<file path="config.mk">
export PLATFORM = asap7
export DESIGN_NAME = aes_round_sequencer_flat
export DESIGN_NICKNAME = d
export VERILOG_FILES = /design/src/rtl/aes_pkg.sv /design/src/rtl/aes_round_sequencer_if.sv /design/src/rtl/aes_round_step.sv /design/src/rtl/aes_round_sequencer.sv /design/src/flat_wrapper.sv
export SDC_FILE = /design/constraint.sdc
export NUM_CORES = 2
export LEC_CHECK = 0
export ABC_AREA = 1
export BUFFER_PORTS_ARGS = -buffer_cell BUFx2_ASAP7_75t_R
export CAP_MARGIN = 10
export CORE_UTILIZATION = 44
export CORNER = TC
export CTS_BUF_LIST = BUFx16f_ASAP7_75t_R
export CTS_CLUSTER_SIZE = 20
export DETAILED_ROUTE_END_ITERATION = 10
export PLACE_DENSITY = 0.7
export SLEW_MARGIN = 15
export SYNTH_ARGS = -nofsm -noshare
export SYNTH_HDL_FRONTEND = slang
export SYNTH_SLANG_ARGS = --single-unit
</file>
<file path="constraint.sdc">
# times in ps, capacitances in fF
create_clock -name clk -period 570 [get_ports clk]
set_input_delay 114 -clock clk [delete_from_list [all_inputs] [get_ports clk]]
set_output_delay 114 -clock clk [all_outputs]
set_load 2 [all_outputs]
</file>
<file path="src/rtl/aes_pkg.sv">
// Shared AES-128 constants, sequencer state type and byte-level helpers.
//   BLOCK_W    : state / round-key width (128)
//   NUM_ROUNDS : rounds after the initial AddRoundKey (10)
//   SCHED_W    : expanded key schedule width (1408)
//   sbox()     : forward S-box lookup
//   xtime()    : multiply by x in GF(2^8) mod x^8+x^4+x^3+x+1
package aes_pkg;

    localparam int unsigned BLOCK_W    = 128;
    localparam int unsigned NUM_ROUNDS = 10;
    localparam int unsigned SCHED_W    = BLOCK_W * (NUM_ROUNDS + 1);

    typedef enum logic [1:0] {
        IDLE,
        RUN,
        DONE
    } seq_state_e;

    // Entry n occupies bits [8n : 8n+7] (ascending range, MSB first).
    localparam logic [0:2047] SBOX_TBL = {
        128'h637c777bf26b6fc53001672bfed7ab76, 128'hca82c97dfa5947f0add4a2af9ca472c0,
        128'hb7fd9326363ff7cc34a5e5f171d83115, 128'h04c723c31896059a071280e2eb27b275,
        128'h09832c1a1b6e5aa0523bd6b329e32f84, 128'h53d100ed20fcb15b6acbbe394a4c58cf,
        128'hd0efaafb434d338545f9027f503c9fa8, 128'h51a3408f929d38f5bcb6da2110fff3d2,
        128'hcd0c13ec5f974417c4a77e3d645d1973, 128'h60814fdc222a908846eeb814de5e0bdb,
        128'he0323a0a4906245cc2d3ac629195e479, 128'he7c8376d8dd54ea96c56f4ea657aae08,
        128'hba78252e1ca6b4c6e8dd741f4bbd8b8a, 128'h703eb5664803f60e613557b986c11d9e,
        128'he1f8981169d98e949b1e87e9ce5528df, 128'h8ca1890dbfe6426841992d0fb054bb16
    };

    function automatic logic [7:0] sbox(input logic [7:0] x);
        return SBOX_TBL[{x, 3'b000} +: 8];
    endfunction

    function automatic logic [7:0] xtime(input logic [7:0] b);
        return {b[6:0], 1'b0} ^ (b[7] ? 8'h1b : 8'h00);
    endfunction

endpackage

</file>
<file path="src/rtl/aes_round_sequencer_if.sv">
// Block-level handshake bundle for the AES round sequencer.
//   schedule  : expanded key, round key k at bits [128k : 128k+127]
//   in_data / in_valid / in_ready    : plaintext side (valid/ready)
//   out_data / out_valid / out_ready : ciphertext side (valid/ready)
// master = upstream/downstream environment, slave = sequencer.
interface aes_round_sequencer_if;

    logic [0:aes_pkg::SCHED_W-1] schedule;
    logic [0:aes_pkg::BLOCK_W-1] in_data;
    logic                        in_valid;
    logic                        in_ready;
    logic [0:aes_pkg::BLOCK_W-1] out_data;
    logic                        out_valid;
    logic                        out_ready;

    modport master (
        output schedule, in_data, in_valid, out_ready,
        input  in_ready, out_data, out_valid
    );

    modport slave (
        input  schedule, in_data, in_valid, out_ready,
        output in_ready, out_data, out_valid
    );

endinterface

</file>
<file path="src/rtl/aes_round_step.sv">
// One combinational AES encryption round:
// SubBytes -> ShiftRows -> MixColumns (skipped when final_i) -> AddRoundKey.
//   state_i : round input state, byte 0 in bits [127:120]
//   rkey_i  : round key, same byte order
//   final_i : last round, no MixColumns
//   state_o : round output state
module aes_round_step
    import aes_pkg::*;
(
    input  logic [BLOCK_W-1:0] state_i,
    input  logic [BLOCK_W-1:0] rkey_i,
    input  logic               final_i,
    output logic [BLOCK_W-1:0] state_o
);

    logic [7:0] sb [16];
    logic [7:0] sr [16];
    logic [7:0] mc [16];

    // Byte i is row (i % 4), column (i / 4).
    always_comb begin
        sb      = '{default: '0};
        sr      = '{default: '0};
        mc      = '{default: '0};
        state_o = '0;
        for (int unsigned i = 0; i < 16; i++) begin
            sb[i] = sbox(state_i[BLOCK_W-1-8*i -: 8]);
        end
        for (int unsigned c = 0; c < 4; c++) begin
            for (int unsigned r = 0; r < 4; r++) begin
                sr[4*c+r] = sb[4*((c+r)%4)+r];
            end
        end
        for (int unsigned c = 0; c < 4; c++) begin
            mc[4*c+0] = xtime(sr[4*c+0]) ^ xtime(sr[4*c+1]) ^ sr[4*c+1] ^ sr[4*c+2] ^ sr[4*c+3];
            mc[4*c+1] = sr[4*c+0] ^ xtime(sr[4*c+1]) ^ xtime(sr[4*c+2]) ^ sr[4*c+2] ^ sr[4*c+3];
            mc[4*c+2] = sr[4*c+0] ^ sr[4*c+1] ^ xtime(sr[4*c+2]) ^ xtime(sr[4*c+3]) ^ sr[4*c+3];
            mc[4*c+3] = xtime(sr[4*c+0]) ^ sr[4*c+0] ^ sr[4*c+1] ^ sr[4*c+2] ^ xtime(sr[4*c+3]);
        end
        for (int unsigned i = 0; i < 16; i++) begin
            state_o[BLOCK_W-1-8*i -: 8] = (final_i ? sr[i] : mc[i]) ^ rkey_i[BLOCK_W-1-8*i -: 8];
        end
    end

endmodule

</file>
<file path="src/rtl/aes_round_sequencer.sv">
// Iterative AES-128 encryption controller: initial AddRoundKey on accept,
// then one round per clock through aes_round_step, result held in DONE
// until the downstream handshake. A new block may be accepted in the same
// cycle the previous result is retired.
//   clk, rst  : clock, synchronous active-high reset
//   bus       : aes_round_sequencer_if.slave (schedule, in/out valid-ready)
//   busy      : high while rounds are running
//   round_idx : current round counter 0..10
// Build option AES_KEY_LATCH_EN: capture the whole schedule on accept so
// upstream may change it right after the accept edge; otherwise schedule
// must stay stable until the result handshake.
module aes_round_sequencer
    import aes_pkg::*;
(
    input  logic                 clk,
    input  logic                 rst,
    aes_round_sequencer_if.slave bus,
    output logic                 busy,
    output logic [3:0]           round_idx
);

    seq_state_e         fsm_q, fsm_d;
    logic [3:0]         round_idx_q, round_idx_d;
    logic [BLOCK_W-1:0] data_q, data_d;
    logic               accept;
    logic               in_ready;

    logic [SCHED_W-1:0] sched_live;
    logic [SCHED_W-1:0] key_src;
    logic [BLOCK_W-1:0] in_blk;
    logic [BLOCK_W-1:0] rk0;
    logic [BLOCK_W-1:0] rk_cur;
    logic [10:0]        rk_base;
    logic               last_round;
    logic [BLOCK_W-1:0] step_out;

    // Ascending bus ranges map onto descending vectors with bit 0 as MSB.
    assign sched_live = bus.schedule;
    assign in_blk     = bus.in_data;
    assign rk0        = sched_live[SCHED_W-1 -: BLOCK_W];

`ifdef AES_KEY_LATCH_EN
    logic [SCHED_W-1:0] key_q, key_d;

    always_comb key_d = accept ? sched_live : key_q;

    always_ff @(posedge clk) begin
        key_q <= key_d;
    end

    assign key_src = key_q;
`else
    assign key_src = sched_live;
`endif

    // Round key k starts 128*k bits below the top of the schedule.
    assign rk_base    = 11'(SCHED_W - 1) - {round_idx_q, 7'b0};
    assign rk_cur     = key_src[rk_base -: BLOCK_W];
    assign last_round = (round_idx_q == 4'(NUM_ROUNDS));

    aes_round_step u_step (
        .state_i (data_q),
        .rkey_i  (rk_cur),
        .final_i (last_round),
        .state_o (step_out)
    );

    always_comb begin
        fsm_d       = fsm_q;
        round_idx_d = round_idx_q;
        data_d      = data_q;
        in_ready    = 1'b0;
        busy        = 1'b0;
        accept      = 1'b0;
        case (fsm_q)
            IDLE: begin
                in_ready = 1'b1;
                accept   = bus.in_valid;
            end
            RUN: begin
                busy   = 1'b1;
                data_d = step_out;
                if (last_round) begin
                    fsm_d = DONE;
                end else begin
                    round_idx_d = round_idx_q + 4'd1;
                end
            end
            DONE: begin
                in_ready = bus.out_ready;
                if (bus.out_ready && bus.in_valid) begin
                    accept = 1'b1;
                end else if (bus.out_ready) begin
                    fsm_d       = IDLE;
                    round_idx_d = '0;
                end
            end
            default: begin
                fsm_d       = IDLE;
                round_idx_d = '0;
            end
        endcase
        if (accept) begin
            data_d      = in_blk ^ rk0;
            round_idx_d = 4'd1;
            fsm_d       = RUN;
        end
    end

    always_ff @(posedge clk) begin
        if (rst) begin
            fsm_q       <= IDLE;
            round_idx_q <= '0;
            data_q      <= '0;
        end else begin
            fsm_q       <= fsm_d;
            round_idx_q <= round_idx_d;
            data_q      <= data_d;
        end
    end

    assign bus.in_ready  = in_ready;
    assign bus.out_valid = (fsm_q == DONE);
    assign bus.out_data  = data_q;
    assign round_idx     = round_idx_q;

endmodule

</file>
<file path="src/flat_wrapper.sv">
// flat-port wrapper written by rule: the top's interface ports become plain ports
module aes_round_sequencer_flat import aes_pkg::*;
  (clk, rst, busy, round_idx, bus_schedule, bus_in_data, bus_in_valid, bus_out_ready, bus_in_ready, bus_out_data, bus_out_valid);
  aes_round_sequencer_if bus_i ();
  input  logic clk;
  input  logic rst;
  output logic busy;
  output logic [3:0] round_idx;
  input wire logic [$bits(bus_i.schedule)-1:0] bus_schedule;
  input wire logic [$bits(bus_i.in_data)-1:0] bus_in_data;
  input wire logic [$bits(bus_i.in_valid)-1:0] bus_in_valid;
  input wire logic [$bits(bus_i.out_ready)-1:0] bus_out_ready;
  output wire logic [$bits(bus_i.in_ready)-1:0] bus_in_ready;
  output wire logic [$bits(bus_i.out_data)-1:0] bus_out_data;
  output wire logic [$bits(bus_i.out_valid)-1:0] bus_out_valid;
  assign bus_i.schedule = bus_schedule;
  assign bus_i.in_data = bus_in_data;
  assign bus_i.in_valid = bus_in_valid;
  assign bus_i.out_ready = bus_out_ready;
  assign bus_in_ready = bus_i.in_ready;
  assign bus_out_data = bus_i.out_data;
  assign bus_out_valid = bus_i.out_valid;
  aes_round_sequencer u_core (.clk(clk), .rst(rst), .bus(bus_i), .busy(busy), .round_idx(round_idx));
endmodule
</file>
==> results.yml <==
status:
  status: "complete, but fails checks"
  violations: "setup timing"
yosys:
  synthTopCellsByArea: "OAI21x1 16%, AOI21x1 15%, NAND2x1 12%"
  ys_warn_count: 1
  synth_flop_cell: "DFFHQNx1"
  yosysMostFrequentCell: "NAND2x1"
  yosysUniqueCellTypes: 51
  yosysSeqAreaShare_pct: 2.73
  synthCells: 13800
  syn_nets: 15400
  yosys.area.top_type: "OAI21x1"
  syn-cell-area_um2: 1430
  yosysTopAreaCellShare_pct: 16.4
  async_flop_share_pct: 0
  avgSynthCellArea_um2: 0.104
  ys_ff_latch: 134
  synth_commonest_cells: "2,022 x NAND2x1, 2,019 x OAI21x1, 1,856 x AOI21x1, 1,613 x NOR2x1, 881 x INVx1"
pwr:
  leakage_nw: 1340
  vdd_drop_max_mv: 15.5
  p_per_area_nw_per_um2: 18500
  finalPower_mw: 29.1
global_routing:
  grt_overflow: 0
  grt_pass1_vias: 124000
  grt_max_degree: 136
  grt_pass1_wl_mm: 92.2
  grt_use_total_pct: 22.7
die:
  die_x_um: 59.1
  core_um2: 3250
  num_rows: 211
  start_util_pct: 44.1
  die_h_um: 59.1
  dieArea_um2: 3490
  io_pins: 1675
drt:
  drt_wl_total_mm: 69.9
  ant_nets: 0
  dr.pass1.iters: 6
  via_per_inst: 9.37
  vias: 149000
  first_iter_violations: 3591
  wl_per_cell_um: 4.41
  wl_m2_mm: 18.4
  wl_m4_mm: 15.2
  dr_wl_m3_mm: 29.6
  drc_errors: 0
timing:
  tightest_slew_ps: 294
  min_period_over_period_pct: 100
  finalClockSkew_ps: 10.3
  max_freq_mhz: 1750
  slew_headroom_pct: 8.19
  finalSetupViolCount: 2
  maxSlewViolCount: 0
  setup_ws_ps: -0.999
  timing.final.crit_period_ps: 571
  timing.hold.ws_ps: 72.9
  hold_viol: 0
clocking:
  cts_root_buf: "BUFx16f"
  cts_tree: "done"
  cts_sinks: 134
  numCtsBuffers: 25
  htree_levels: 4
  cts_hold_buffers: 0
  clk_latency_ps: 86
  clock_path_buffers: 3
  path_clk_slew_ps: 16
setup_path:
  cp_top_family: "compound AO/OA/AOI/OAI gates"
  cp_common_cell: "AOI21x1"
  arrival_ps: 635
  critPathKind: "reg -> reg"
  critPathMaxFanout: 40
  slowest_stage: "DFFHQNx2"
  critPathLaunchType: "flop"
  crit_path_end_kind: "flop"
  critical_path_buf_inv_count: 2
  worstPathRequired_ps: 634
  max_stage_delay_ps: 68
  crit_chain: "BUFx10 > NAND2x1 > INVx1 > AO21x1 > AOI21x1 > NOR2x1 > OAI21x1 > NOR2x1 > AOI21x1 > XOR2x2 > XOR2x1 > XOR2x2 > AOI21x1 > AND2x2 > OAI21x1 > AOI21x1"
flow_run:
  drv_cap: 0
placement:
  dp.final_hpwl_mm: 58.2
  place_area_um2: 1550
  numPortBuffers: 1674
  place.gp.congestion: 0.773
cells_and_area:
  synthToLayoutAreaGrowth_pct: 9.75
  fill_cells: 17700
  antenna_cells: 0
  finalInstanceArea_um2: 1570
  drive_gt1_share_pct: 29.9
  final_nets: 16800
min_path:
  holdCritPathClass: "in -> reg"
==> per-layer routing <==
layer / vias up / part of all wire, % / track usage [%]
M7: - / 0.034 / 0.0378
M6: 10 / 0.47 / 0.519
M5: 208 / 9.1 / 11.6
M4: 3110 / 22 / 16.9
M2: 77100 / 26 / 42.8
M3: 18100 / 42 / 41.2
M1: 50200 / - / -
==> worst reg2reg max path, stage delays in order (launching register included) <==
cell	delay (ps)
DFFHQNx2	68
BUFx10	40
NAND2x1	60
INVx1	32
AO21x1	39
AOI21x1	19
NOR2x1	16
OAI21x1	18
NOR2x1	21
AOI21x1	46
XOR2x2	47
XOR2x1	28
XOR2x2	30
AOI21x1	28
AND2x2	35
OAI21x1	10
AOI21x1	13
==> worst paths after layout <==
check / end / slack [ps] / startpoint / depth (start not counted)
min reg2reg: u_core.bus.out_data[58]$_SDFFE_PP0P_ / 80 / u_core.bus.out_data[58]$_SDFFE_PP0P_ / 3
max: u_core.bus.out_data[92]$_SDFFE_PP0P_ / -1 / u_core.bus.out_data[60]$_SDFFE_PP0P_ / 16
min: u_core.bus.out_data[77]$_SDFFE_PP0P_ / 73 / rst / 2
max reg2reg: u_core.bus.out_data[92]$_SDFFE_PP0P_ / -1 / u_core.bus.out_data[60]$_SDFFE_PP0P_ / 16
==> placed cells by master (no fill, tap or decap), types with 26 or more instances in the layout <==
cell type,n
AND2x2,503
AND3x1,184
AO21x1,846
AO221x1,152
AO22x1,379
AO32x1,159
AOI211x1,64
AOI21x1,1856
AOI22x1,88
BUFx10,38
BUFx16f,26
BUFx2,1673
BUFx3,586
BUFx6f,180
DFFHQNx1,83
DFFHQNx2,48
INVx1,834
INVx2,115
INVx3,26
NAND2x1,1993
NAND2x2,114
NAND3x1,127
NOR2x1,1596
NOR2x2,90
NOR3x1,63
OA21x2,520
OA22x2,110
OAI21x1,2019
OAI22x1,27
OR3x1,109
XNOR2x2,54
XOR2x1,62
XOR2x2,390
==> metrics by stage <==
| step | cells | setup slack (ps) | setup TNS [ps] | utilization, % |
|---|---|---|---|---|
| after floorplan | 13800 | 91.6 | 0 | - |
| after global placement | 15800 | -4.65 | -7.16 | 47.8 |
| after detailed placement | 15800 | 2.55 | 0 | 47.8 |
| after CTS | 15800 | 1.51 | 0 | 48.1 |
| after global routing | 15900 | -5.49 | -6.73 | 48.4 |
| final | 15900 | -0.999 | -1.90 | 48.4 |
==> cell type report <==
| cell class | count | area [µm²] | share of cell area, % |
|---|---|---|---|
| clock inverters | 8 | 0.437 | 0.0278 |
| inverters | 992 | 47.0 | 2.99 |
| repair buffers | 2488 | 209 | 13.3 |
| multi-input cells | 11600 | 1250 | 79.5 |
| flip-flops and latches | 134 | 39.9 | 2.53 |
| well taps | 635 | 18.5 | 1.18 |
| clock buffers | 25 | 8.02 | 0.510 |
==> power by group <==
part	switching (mW)	internal (mW)	total [mW]
clock network	0.180	0.304	0.484
logic	16.9	11.1	28.0
registers	0.112	0.493	0.605
total	17.2	11.9	29.1
==> state kept, by name (all words and copies together), names as in the netlist <==
name / count
u_core.bus.out_data: 128
u_core.fsm_q: 2
u_core.round_idx: 4
==> kinds of logic (layout without fill, tap and decap cells) <==
| kind of cell | Yosys count | after routing | share of synthesized area (%) |
|---|---|---|---|
| AOI/OAI and AO/OA | 6253 | 6253 | 50.2 |
| and+or+nand+nor | 4822 | 4822 | 31.1 |
| DFF | 134 | 134 | 2.73 |
| xor gates and xnor gates | 509 | 509 | 5.76 |
| buffers and inverters | 2094 | 3513 | 10.3 |
==> what timing repair did <==
item,4_1_cts,5_1_grt
setup buffers,0,70
pin swaps,0,14
gates resized for setup,3,96
cloned,0,1
endpoints found under the setup margin,3,102
(Power assumes the default switching activity.)
